## config.mk

```make
export PLATFORM = asap7
export DESIGN_NAME = sdio_cmd_host
export DESIGN_NICKNAME = d
export VERILOG_FILES = /design/src/rtl/sdio_pkg.sv /design/src/rtl/sdio_crc7.sv /design/src/rtl/sdio_cmd_host.sv
export SDC_FILE = /design/constraint.sdc
export NUM_CORES = 1
export LEC_CHECK = 0
export BUFFER_PORTS_ARGS = -buffer_cell BUFx4_ASAP7_75t_R
export CORE_MARGIN = 2
export CORE_UTILIZATION = 55
export CORNER = WC
export CTS_CLUSTER_SIZE = 20
export DETAILED_ROUTE_END_ITERATION = 16
export PLACE_DENSITY = 0.88
export RECOVER_POWER = 100
export SLEW_MARGIN = 15
export SYNTH_ARGS = -nofsm -noshare
export SYNTH_HDL_FRONTEND = slang
export SYNTH_SLANG_ARGS = --single-unit
```

## constraint.sdc

```tcl
# times in ps, capacitances in fF
create_clock -name sd_clk -period 1106 [get_ports sd_clk]
set_input_delay 55.3 -clock sd_clk [delete_from_list [all_inputs] [get_ports sd_clk]]
set_output_delay 55.3 -clock sd_clk [all_outputs]
set_load 5 [all_outputs]
```

## src/rtl/sdio_pkg.sv

```systemverilog
// rtl/sdio_pkg.sv - shared types, constants and CRC7 step for the SD CMD-line host
package sdio_pkg;

  typedef enum logic [2:0] {
    ST_IDLE,
    ST_TX,
    ST_WAIT,
    ST_RX,
    ST_FIN,
    ST_GAP
  } state_e;

  localparam logic [1:0] RESP_NONE      = 2'd0;
  localparam logic [1:0] RESP_R48       = 2'd1;
  localparam logic [1:0] RESP_R136      = 2'd2;
  localparam logic [1:0] RESP_R48_NOCRC = 2'd3;

  localparam int CMD_SIZE  = 48;
  localparam int RESP_SIZE = 136;

  // One serial step of CRC7, generator x^7 + x^3 + 1.
  function automatic logic [6:0] crc7_step(input logic [6:0] crc, input logic din);
    logic fb;
    fb = din ^ crc[6];
    return {crc[5:3], crc[2] ^ fb, crc[1:0], fb};
  endfunction

endpackage

```

## src/rtl/sdio_crc7.sv

```systemverilog
// rtl/sdio_crc7.sv - serial CRC7 accumulator, MSB-first input
module sdio_crc7
  import sdio_pkg::*;
(
  input  logic       clk_i,
  input  logic       rst_i,
  input  logic       clr_i,
  input  logic       en_i,
  input  logic       din_i,
  output logic [6:0] crc_o
);

  logic [6:0] crc_q;

  always_ff @(posedge clk_i) begin
    if (rst_i || clr_i) begin
      crc_q <= '0;
    end else if (en_i) begin
      crc_q <= crc7_step(crc_q, din_i);
    end
  end

  assign crc_o = crc_q;

endmodule

```

## src/rtl/sdio_cmd_host.sv

```systemverilog
// rtl/sdio_cmd_host.sv - SD CMD-line initiator: sends a command frame, optionally
// captures and CRC-checks the response, with response timeout and idle gap.
module sdio_cmd_host
  import sdio_pkg::*;
#(
  parameter int MAXLAT = 64,
  parameter int NCC    = 8
) (
  input  logic                 sd_clk,
  input  logic                 rst,
  input  logic                 sd_en,
  input  logic                 start_i,
  input  logic [5:0]           cmd_idx_i,
  input  logic [31:0]          arg_i,
  input  logic [1:0]           resp_type_i,
  input  logic                 cmd_i,
  output logic                 cmd_o,
  output logic                 cmd_oe_o,
  output logic                 busy_o,
  output logic                 done_o,
  output logic                 timeout_o,
  output logic                 crc_err_o,
  output logic [RESP_SIZE-1:0] resp_o
);

  state_e                 state_q, state_d;
  logic [7:0]             cnt_q, cnt_d;
  logic [39:0]            tx_q, tx_d;
  logic [1:0]             type_q, type_d;
  logic [RESP_SIZE-2:0]   rsh_q, rsh_d;
  logic [RESP_SIZE-1:0]   resp_q, resp_d;
  logic                   timeout_q, timeout_d;
  logic                   crc_err_q, crc_err_d;

  logic                   srst;
  logic                   crc_clr, crc_en, crc_din;
  logic [6:0]             crc;
  logic [2:0]             crc_sel;
  logic [RESP_SIZE-1:0]   rx_full;

  assign srst = rst | ~sd_en;

  // TX and RX never overlap, so one accumulator serves both directions.
  sdio_crc7 u_crc7 (
    .clk_i (sd_clk),
    .rst_i (srst),
    .clr_i (crc_clr),
    .en_i  (crc_en),
    .din_i (crc_din),
    .crc_o (crc)
  );

  always_ff @(posedge sd_clk) begin
    if (srst) begin
      state_q   <= ST_IDLE;
      cnt_q     <= '0;
      tx_q      <= '0;
      type_q    <= RESP_NONE;
      rsh_q     <= '0;
      resp_q    <= '0;
      timeout_q <= 1'b0;
      crc_err_q <= 1'b0;
    end else begin
      state_q   <= state_d;
      cnt_q     <= cnt_d;
      tx_q      <= tx_d;
      type_q    <= type_d;
      rsh_q     <= rsh_d;
      resp_q    <= resp_d;
      timeout_q <= timeout_d;
      crc_err_q <= crc_err_d;
    end
  end

  always_comb begin
    state_d   = state_q;
    cnt_d     = cnt_q;
    tx_d      = tx_q;
    type_d    = type_q;
    rsh_d     = rsh_q;
    resp_d    = resp_q;
    timeout_d = timeout_q;
    crc_err_d = crc_err_q;
    cmd_o     = 1'b1;
    cmd_oe_o  = 1'b0;
    done_o    = 1'b0;
    crc_clr   = 1'b0;
    crc_en    = 1'b0;
    crc_din   = cmd_i;
    crc_sel   = cnt_q[2:0] - 3'd1;
    rx_full   = {rsh_q, cmd_i};

    case (state_q)
      ST_IDLE: begin
        if (start_i) begin
          state_d = ST_TX;
          cnt_d   = 8'(CMD_SIZE - 1);
          tx_d    = {2'b01, cmd_idx_i, arg_i};
          type_d  = resp_type_i;
          crc_clr = 1'b1;
        end
      end
      ST_TX: begin
        cmd_oe_o = 1'b1;
        if (cnt_q >= 8'd8) begin
          cmd_o   = tx_q[39];
          crc_en  = 1'b1;
          crc_din = tx_q[39];
          tx_d    = {tx_q[38:0], 1'b0};
        end else if (cnt_q != 8'd0) begin
          cmd_o = crc[crc_sel];
        end
        if (cnt_q == 8'd0) begin
          crc_clr = 1'b1;
          if (type_q == RESP_NONE) begin
            state_d   = ST_FIN;
            resp_d    = '0;
            timeout_d = 1'b0;
            crc_err_d = 1'b0;
          end else begin
            state_d = ST_WAIT;
          end
        end else begin
          cnt_d = cnt_q - 8'd1;
        end
      end
      ST_WAIT: begin
        if (!cmd_i) begin
          // The start bit is a 0 into a cleared CRC, so it needs no explicit update.
          state_d = ST_RX;
          rsh_d   = '0;
          cnt_d   = (type_q == RESP_R136) ? 8'(RESP_SIZE - 2) : 8'(CMD_SIZE - 2);
        end else if (cnt_q == 8'(MAXLAT - 1)) begin
          state_d   = ST_FIN;
          resp_d    = '0;
          timeout_d = 1'b1;
          crc_err_d = 1'b0;
        end else begin
          cnt_d = cnt_q + 8'd1;
        end
      end
      ST_RX: begin
        rsh_d  = rx_full[RESP_SIZE-2:0];
        crc_en = (cnt_q >= 8'd8) && ((type_q != RESP_R136) || (cnt_q <= 8'd127));
        if (cnt_q == 8'd0) begin
          state_d   = ST_FIN;
          resp_d    = rx_full;
          timeout_d = 1'b0;
          crc_err_d = ((type_q == RESP_R48) || (type_q == RESP_R136)) &&
                      ((rx_full[7:1] != crc) || !rx_full[0]);
        end else begin
          cnt_d = cnt_q - 8'd1;
        end
      end
      ST_FIN: begin
        done_o  = 1'b1;
        state_d = ST_GAP;
        cnt_d   = '0;
      end
      ST_GAP: begin
        if (cnt_q == 8'(NCC - 1)) begin
          state_d = ST_IDLE;
        end else begin
          cnt_d = cnt_q + 8'd1;
        end
      end
      default: state_d = ST_IDLE;
    endcase
  end

  assign busy_o    = (state_q != ST_IDLE);
  assign timeout_o = timeout_q;
  assign crc_err_o = crc_err_q;
  assign resp_o    = resp_q;

endmodule

```

; ---- Word level (Yosys, flattened, before mapping)
; Cells that the tools add are included.
[totals]
register_bits = 333
wordCells = 116
[classes]
addsub = 3
order_cmp = 3
n_eq_ne = 24
n_mux = 50
bitwise_logic = 4
n_reduce_logical = 23
[ops]
columns = operator, count
row1 = 2-to-1 mux 136 bit, 5
row2 = one-hot mux 136 bit (3 select lines), 1
row3 = one-hot mux 135 bit (2 select lines), 1
row4 = 2-to-1 mux 135 bit, 1
row5 = 2-to-1 mux 40 bit, 2
row6 = one-hot mux 40 bit (2 select lines), 1
row7 = 2-to-1 mux 8 bit, 6
row8 = one-hot mux 8 bit (5 select lines), 1
row9 = "inequality test 2 bit, second input constant", 12
row10 = 2-to-1 mux 3 bit, 7
row11 = 2-to-1 mux 1 bit, 19
row12 = one-hot mux 3 bit (6 select lines), 1
row13 = AND reduction 5 bit, 2
row14 = "adder 8 x 1 -> 8 bit, second input constant", 1
row15 = "equality test 8 x 3 -> 1 bit, second input constant", 1
row16 = "equality test 8 x 6 -> 1 bit, second input constant", 1
row17 = "greater-or-equal comparator 8 x 4 -> 1 bit, second input constant", 1
row18 = "<= comparator 8 x 7 -> 1 bit, second input constant", 1
row19 = logical NOT 8 bit, 1
row20 = nonzero test 8 bit, 1
row21 = "subtractor 8 x 1 -> 8 bit, second input constant", 1
row22 = inequality test 7 bit, 1
row23 = "equality test 3 x 2 -> 1 bit, second input constant", 2
row24 = "equality test 3 bit, second input constant", 2
row25 = other kinds (24), 35

; ---- Depth between registers and ports, before layout
; Gate-level depths: netlist of run 1.
[depth]
ltp_word = 6
ltp_mapped = 9
mapped_depth_nobuf = 5

; ---- Hierarchy
; Synthesis of run 1 repeated with hierarchy kept, for this count alone.
[unflattened]
cells_unflattened = 1673
hier_area_um2 = 228.658
[by_module_without_submodules]
columns = module, instances, cells_per_inst, area_per_inst_um2, seq_area_each_um2
row1 = sdio_cmd_host, 1, 1631, 223.176, 95.062
row2 = sdio_crc7, 1, 42, 5.482, 2.041

; ---- Worst setup path before layout of run 1
; No wires, ideal clock.
[synth_timing]
path_type = flip-flop to flip-flop
startpoint = reg cnt_q[4]
endpoint = reg resp_q[10] (netlist: resp_o[10])
setup_ps = 28.2
t_arrival_ps = 482.8
path_slack_ps = 594.9
stages_incl_launch_ff = 9
n_path_buf = 3
cell_sequence = DFFHQNx1 BUFx6f OR5x1 OR4x1 NAND2x2 BUFx12f BUFx12f AND5x1 AO21x2
[synth_via]
elab_chain_len = 3
word_cells_on_any_way = 6
cone_classes = eq/ne (4) / reduce/logical (2)
[synth_lines]
columns = element, line
row1 = from (decl), sdio_cmd_host.sv:27  ; logic [7:0] cnt_q, cnt_d;
row2 = from (signal assigned), sdio_cmd_host.sv:65  ; cnt_q <= cnt_d;
row3 = equality test 8 x 6 -> 1 bit or logical NOT 8 bit (tied branches), "sdio_cmd_host.sv:133, sdio_cmd_host.sv:113, sdio_cmd_host.sv:145"
row4 = inequality test 2 bit (no source line), n/a
row5 = AND reduction 6 bit (no source line) (*), n/a
row6 = to (signal assigned), sdio_cmd_host.sv:69  ; resp_q <= resp_d;
row7 = to (decl), sdio_cmd_host.sv:31  ; logic [RESP_SIZE-1:0] resp_q, resp_d;
; Every way passes the cells marked *; elsewhere a longest branch is shown, timed or not.
; A chain may end at the register's enable or synchronous reset.

; ---- Final worst setup path of run 1
[layout_timing]
startpoint = reg state_q[0]
endpoint = reg crc_err_q (netlist: crc_err_o)
[layout_via]
elab_chain_len = 3
word_cells_on_any_way = 11
cone_classes = eq/ne (8) / mux (1) / reduce/logical (2)
[layout_lines]
columns = element, line
row1 = from (decl), sdio_cmd_host.sv:26  ; state_e state_q, state_d;
row2 = from (signal assigned), sdio_cmd_host.sv:64  ; state_q <= state_d;
row3 = equality test 3 x 2 -> 1 bit or equality test 3 x 1 -> 1 bit (tied branches), sdio_cmd_host.sv:93  ; case (state_q)
row4 = inequality test 2 bit (no source line) or nonzero test 3 bit (tied branches), n/a
row5 = AND reduction 6 bit (no source line), n/a
row6 = to (signal assigned), sdio_cmd_host.sv:71  ; crc_err_q <= crc_err_d;
row7 = to (decl), sdio_cmd_host.sv:33  ; logic crc_err_q, crc_err_d;
; Several ways; a longest one is shown, not always the timed one.

==> reports/metrics.csv, run 1 <==
metric,value,unit
synth_top_cell_area_share,40.75,%
synth.net_count,1896,
dr.pass1.iters,4,
clk_pin_slew,22,ps
max-slew-margin-rel,-98.27,%
die_x,24.82,um
async_flop_share,0,%
cap_viol_max_count,0,
peakVddDrop,0.9943,mV
fill_cells,2024,
grt_max_degree,139,
cp_top_family,buffers and inverters,
coreArea,425.5,um2
start_util,56.01,%
crit_path_top_delay_cell,BUFx2,
grt_overflow,0,
pwr_density_cell,2237,nW/um2
seq_area,97.10,um2
via_per_inst,7.973,
cts_sinks,333,
fmax,1.064,GHz
drive_gt1_share,35.67,%
std_cell_rows,76,
htree_num_levels,2,
cp-start-kind,register,
hold_class,in2reg,
synthXorXnorAreaFrac,0.8076,%
synth_cell_types,37,
drt-total-wl,4847,um
tightest_slew,634.5,ps
cpPeakStageDelay,237,ps
yosysSeqAreaShare,40.75,%
routedWlPerCell,2.317,um
hpwl,3066,um
yosys-top-cells-area,"DFFHQNx1, AND5x1, BUFx2",
place.gp.congestion,0.5643,
p_leak,3722,nW
synth_fa_ha_area_share,0,%
die_area,615.8,um2
vias,16680,
layout.nets,1957,
synth-seq-cells,333,
synth_compound_area_share,23.95,%
grt_pass1_vias,15200,
drt_iter0_drc,711,
grt_pass1_wl,7724,um
port_buffers,186,
synth_cells,1851,
setup_ws,166.6,ps
synthFlopType,DFFHQNx1,
area_delta_synth_final,8.003,%
crit_buf_inv,2,
synthesis.area,238.3,um2
slew_viol_final,305,
path_cells,INVx1 -> OA21x2 -> OA221x2 -> BUFx2 -> AND5x1 -> OA21x2,
rsz0062_at_grt,no,
synth.top_cells.by_count,"DFFHQNx1, INVx1, BUFx2",
fin_crit_sh,84.94,%
worst-path-stages,6,
worst_clock_skew,11.37,ps
multiInputGateArea,108.1,um2
cp-end-kind,register,
cts_setup_buffers,0,
synth_area_leader_cell,DFFHQNx1,
reg2regPathDepth,6,
violations,max-slew violations,
setup_violations,0,
crit_path_max_fanout,95,
cts_tree,done,
pre_cts_slack,296.9,ps
synth_most_common_cell,DFFHQNx1,
synth-simple-area-share,20.65,%
cp.required,1225,ps
clk_path_buf_depth,3,
root_buffer,BUFx4,
cts_buffers,41,
worstPathArrival,1059,ps
setup_tns,0,ps
avgSynthCellArea,0.1287,um2
holdPathStages,4,
die_y,24.82,um
status,"finished, violations left",
ys_warn_count,1,
critPathKind,reg2reg,
synth_comb_area_leader,compound AO/OA/AOI/OAI gates,
cp_common_cell,OA21x2,
drc,0,
fin_crit,939.4,ps
hold_violations,0,
gr-usage-all-layers,9.197,%
total_power,0.0005759,W
final_antenna_net_count,0,
worstSkewPairLatency,147,ps
n_antenna_cell,0,
ios,187,
-- flip-flops by register name (all words and copies together), names as in the netlist --
name,count
cnt_q,8
crc_err_o,1
resp_o,136
rsh_q,135
state_q,3
timeout_o,1
tx_q,40
type_q,2
u_crc7.crc_o,7
-- cells by family after synthesis --
family          after synthesis
flops                       333
xor+xnor                     12
simple gates                508
buf+inv                     540
compound gates              458
-- timing repair --
action	4_1_cts	5_1_grt
resized for setup	0	0
hold endpoints to repair	43	2
hold buffers	43	2
-- per-stage QoR --
step           util (%)  hold slack, ps  std cells  instance area, um2
6_report          60.49           15.07       2092               257.4
5_1_grt           60.49          0.7060       2092               257.4
4_1_cts           60.43           4.155       2089               257.1
3_3_place_gp      57.43           83.42       1975               244.4
2_1_floorplan         -           80.87       1851               238.3
3_5_place_dp      57.43           83.71       1975               244.4
-- final timing paths --
check / endpoint / slack [ps] / from
worst min-delay path: cnt_q[7]$_SDFFE_PP0P_ / 15 / rst
worst max register to register: crc_err_o$_SDFFE_PP0P_ / 167 / state_q[0]$_SDFFE_PP0P_
worst max-delay path: crc_err_o$_SDFFE_PP0P_ / 167 / state_q[0]$_SDFFE_PP0P_
worst min register to register: tx_q[15]$_SDFFE_PP0P_ / 84 / tx_q[15]$_SDFFE_PP0P_
-- cells in the final DEF (no fill, tap or decap), types with 4 or more instances in the layout --
master and instances:
AO32x1 4, BUFx2 80, AO21x1 21, AOI211x1 47, AND3x1 153, OAI21x1 43, AND4x1 6, NAND2x1 56
BUFx4f 4, OR5x1 4, OR2x2 6, BUFx5 7, AND2x2 118, XNOR2x2 4, OR3x1 10, INVx1 301
BUFx8 38, OA21x2 16, AO221x1 5, NOR2x1 4, AND5x1 140, DFFHQNx1 333, OA211x2 88, XOR2x2 8
OAI22x1 103, OR4x1 7, BUFx4 191, AO21x2 120
-- worst min-delay path: stages --
cell    delay [ps]
BUFx4           29
INVx4           23
AND3x1          36
AO32x1          29
-- area by class of cell --
| type | count | share of cell area [%] |
|---|---|---|
| clock buffers | 70 | 3.716 |
| multi-input cells | 978 | 42.00 |
| inverters | 302 | 5.149 |
| well taps | 152 | 1.722 |
| repair buffers | 256 | 9.658 |
| clock inverters | 1 | 0.02832 |
| flip-flops and latches | 333 | 37.73 |
-- report_power, final --
| group | switching (W) | total, W | internal (W) |
|---|---|---|---|
| combinational | 0.0000396 | 0.0000657 | 0.0000234 |
| sequential | 0.00000424 | 0.000292 | 0.000287 |
| clock | 0.0000958 | 0.000218 | 0.000122 |
-- layer usage --
layer / share of wire, % / GRT usage [%] / wire, um
M2: 36 / 20.78 / 1726
M3: 48 / 18.18 / 2322
M4: 12 / 3.187 / 601
M5: 4.0 / 2.746 / 196
M6: 0 / 0 / 0
M7: 0 / 0 / 0
No activity file was read; power rests on OpenSTA's default activity.
==> run 2, diff against run 1 <==
==> constraint.sdc (replaced) <==
# times in ps, capacitances in fF
create_clock -name sd_clk -period 940 [get_ports sd_clk]
set_input_delay 47 -clock sd_clk [delete_from_list [all_inputs] [get_ports sd_clk]]
set_output_delay 47 -clock sd_clk [all_outputs]
set_load 5 [all_outputs]
==> run 2 against run 1 <==
Compared with the run above:
- the flow still finishes with violations (max-slew violations)
- sequential cell count did not move
- sequential share of layout area fell by 0.76 points
- routed wire length rose by 1.3%
- non-clock buffer count rose by 38
- clock-buffer cell count fell by 4
- die area did not move
- core utilization rose by 1.3 points
- critical path depth did not move
- global-route usage fell by 0.074 points
- cell count rose by 1.7%
- register-to-register slack got worse by 59 ps
- maximum frequency rose by 13%
- critical path type unchanged
- largest cell class unchanged
==> reports/metrics.csv, run 2 (synthesis gave the netlist of run 1 again) <==
metric,value,unit
vias,16820,
regToRegStartpoint,cnt_q[1]$_SDFFE_PP0P_,
final_common_cell,DFFHQNx1,
cp-end-kind,register,
cp.required,1060,ps
reg2regPathDepth,6,
crit_end,resp_o[31]$_SDFFE_PP0P_,
htree_num_levels,2,
rsz0062_at_grt,no,
std_cell_rows,76,
pre_cts_slack,209.2,ps
worstPathArrival,953,ps
layout.nets,1995,
cp_top_family,simple AND/OR/NAND/NOR gates,
stdcell_count,2127,
r2r_end,resp_o[31]$_SDFFE_PP0P_,
p_leak,3862,nW
place.gp.congestion,0.5784,
final_area,262.7,um2
layout_common_cells,"DFFHQNx1, INVx1, BUFx4, AND3x1, AND5x1",
gr-usage-all-layers,9.123,%
grt_overflow,0,
worst_clock_skew,10.63,ps
dp.cells,1973,
cp-start-kind,register,
hold_violations,0,
die_x,24.82,um
coreArea,425.5,um2
hold_start,arg_i[20],
crit_buf_inv,1,
die_area,615.8,um2
drive_gt1_share,36.81,%
n_antenna_cell,0,
area_delta_synth_final,10.24,%
cts_tree,done,
drt_iter0_drc,609,
fin_crit_sh,88.59,%
grt_pass1_wl,7651,um
via_per_inst,7.906,
fin_crit,832.7,ps
port_buffers,186,
slew_viol_final,107,
pwr_density_cell,2644,nW/um2
drt-total-wl,4912,um
clk_path_buf_depth,3,
cap_viol_max_count,0,
root_buffer,BUFx4,
peakVddDrop,1.221,mV
cpPeakStageDelay,177,ps
ios,187,
crit_path_top_delay_cell,NAND2x1,
clk_pin_slew,24,ps
largest_reg_flops,136,
max-slew-margin-rel,-53.52,%
hpwl,3040,um
hold_class,in2reg,
worstSkewPairLatency,145,ps
tightest_slew,491.3,ps
critPathKind,reg2reg,
dr.pass1.iters,4,
setup_tns,0,ps
seq_area,97.10,um2
cts_buffers,41,
worst-path-stages,6,
rrSetupSlack,107,ps
setup_ws,107.3,ps
die_y,24.82,um
violations,max-slew violations,
setup_violations,0,
multiInputGateArea,108.1,um2
start_util,56.01,%
crit_path_start,cnt_q[1]$_SDFFE_PP0P_,
grt_max_degree,138,
routedWlPerCell,2.309,um
drc,0,
cts_sinks,333,
dpl_cell_area,244.5,um2
fmax,1.201,GHz
status,"finished, violations left",
final_antenna_net_count,0,
fill_cells,1958,
path_cells,OR5x1 -> OR4x1 -> NAND2x1 -> BUFx2 -> AND5x1 -> AO21x2,
crit_path_max_fanout,32,
grt_pass1_vias,14980,
[run 2: cell types whose count changed in the layout (fill, tap and decap cells not counted), sizes merged]
| cell | change |
|---|---|
| INV | +1 |
| BUF | +34 |
[run 2: worst min-delay path by stage]
| stage | endpoint | depth (start not counted) |
|---|---|---|
| finish | tx_q[20]$_SDFFE_PP0P_ | 5 |
| global route | tx_q[20]$_SDFFE_PP0P_ | 5 |
| CTS | tx_q[26]$_SDFFE_PP0P_ | 5 |
| detailed placement | tx_q[6]$_SDFFE_PP0P_ | 1 |
| global placement | tx_q[15]$_SDFFE_PP0P_ | 1 |
| floorplan | tx_q[38]$_SDFFE_PP0P_ | 1 |
[run 2: timing repair]
action,CTS,global route
setup buffers,0,0
hold buffers,52,24
hold endpoints to repair,43,24
resized for setup,0,0
[run 2: power by group]
group	leakage (nW)	internal, W	switching [W]
clock network	184	0.000155	0.000114
registers	841	0.000337	0.00000514
logic	2840	0.0000314	0.0000481
[run 2: area by class of cell]
| type | count | area share, % |
|---|---|---|
| clock buffer | 66 | 3.785 |
| timing repair buffer | 294 | 11.32 |
| inverter | 302 | 5.045 |
| tap | 152 | 1.687 |
| multi-input combinational | 978 | 41.15 |
| clock inverter | 2 | 0.05550 |
| sequential | 333 | 36.96 |
[run 2: routing by layer]
layer	track usage, %	vias up	wire [um]
M7	0	-	0
M6	0	0	0
M5	2.398	0	178
M4	2.768	168	549
M3	18.43	1083	2422
M2	20.79	8984	1761
M1	-	6581	-
[run 2: worst register-to-register path, delay by kind of cell (launching register included)]
| kind | cells | stage delay (ps) |
|---|---|---|
| AO/OA/AOI/OAI | 1 | 29 |
| buffers and inverters | 1 | 172 |
| flip-flops | 1 | 151 |
| AND/OR/NAND/NOR | 4 | 456 |
[run 2: stage by stage]
step | power, W | util, % | hold slack (ps)
after floorplan | 0.0004251 | - | 80.87
after global placement | 0.0004265 | 57.45 | 83.25
after detailed placement | 0.0004277 | 57.45 | 83.35
after CTS | 0.0006908 | 60.71 | 0.2127
after global routing | 0.0007122 | 61.74 | -0.02751
final | 0.0006945 | 61.74 | 10.05
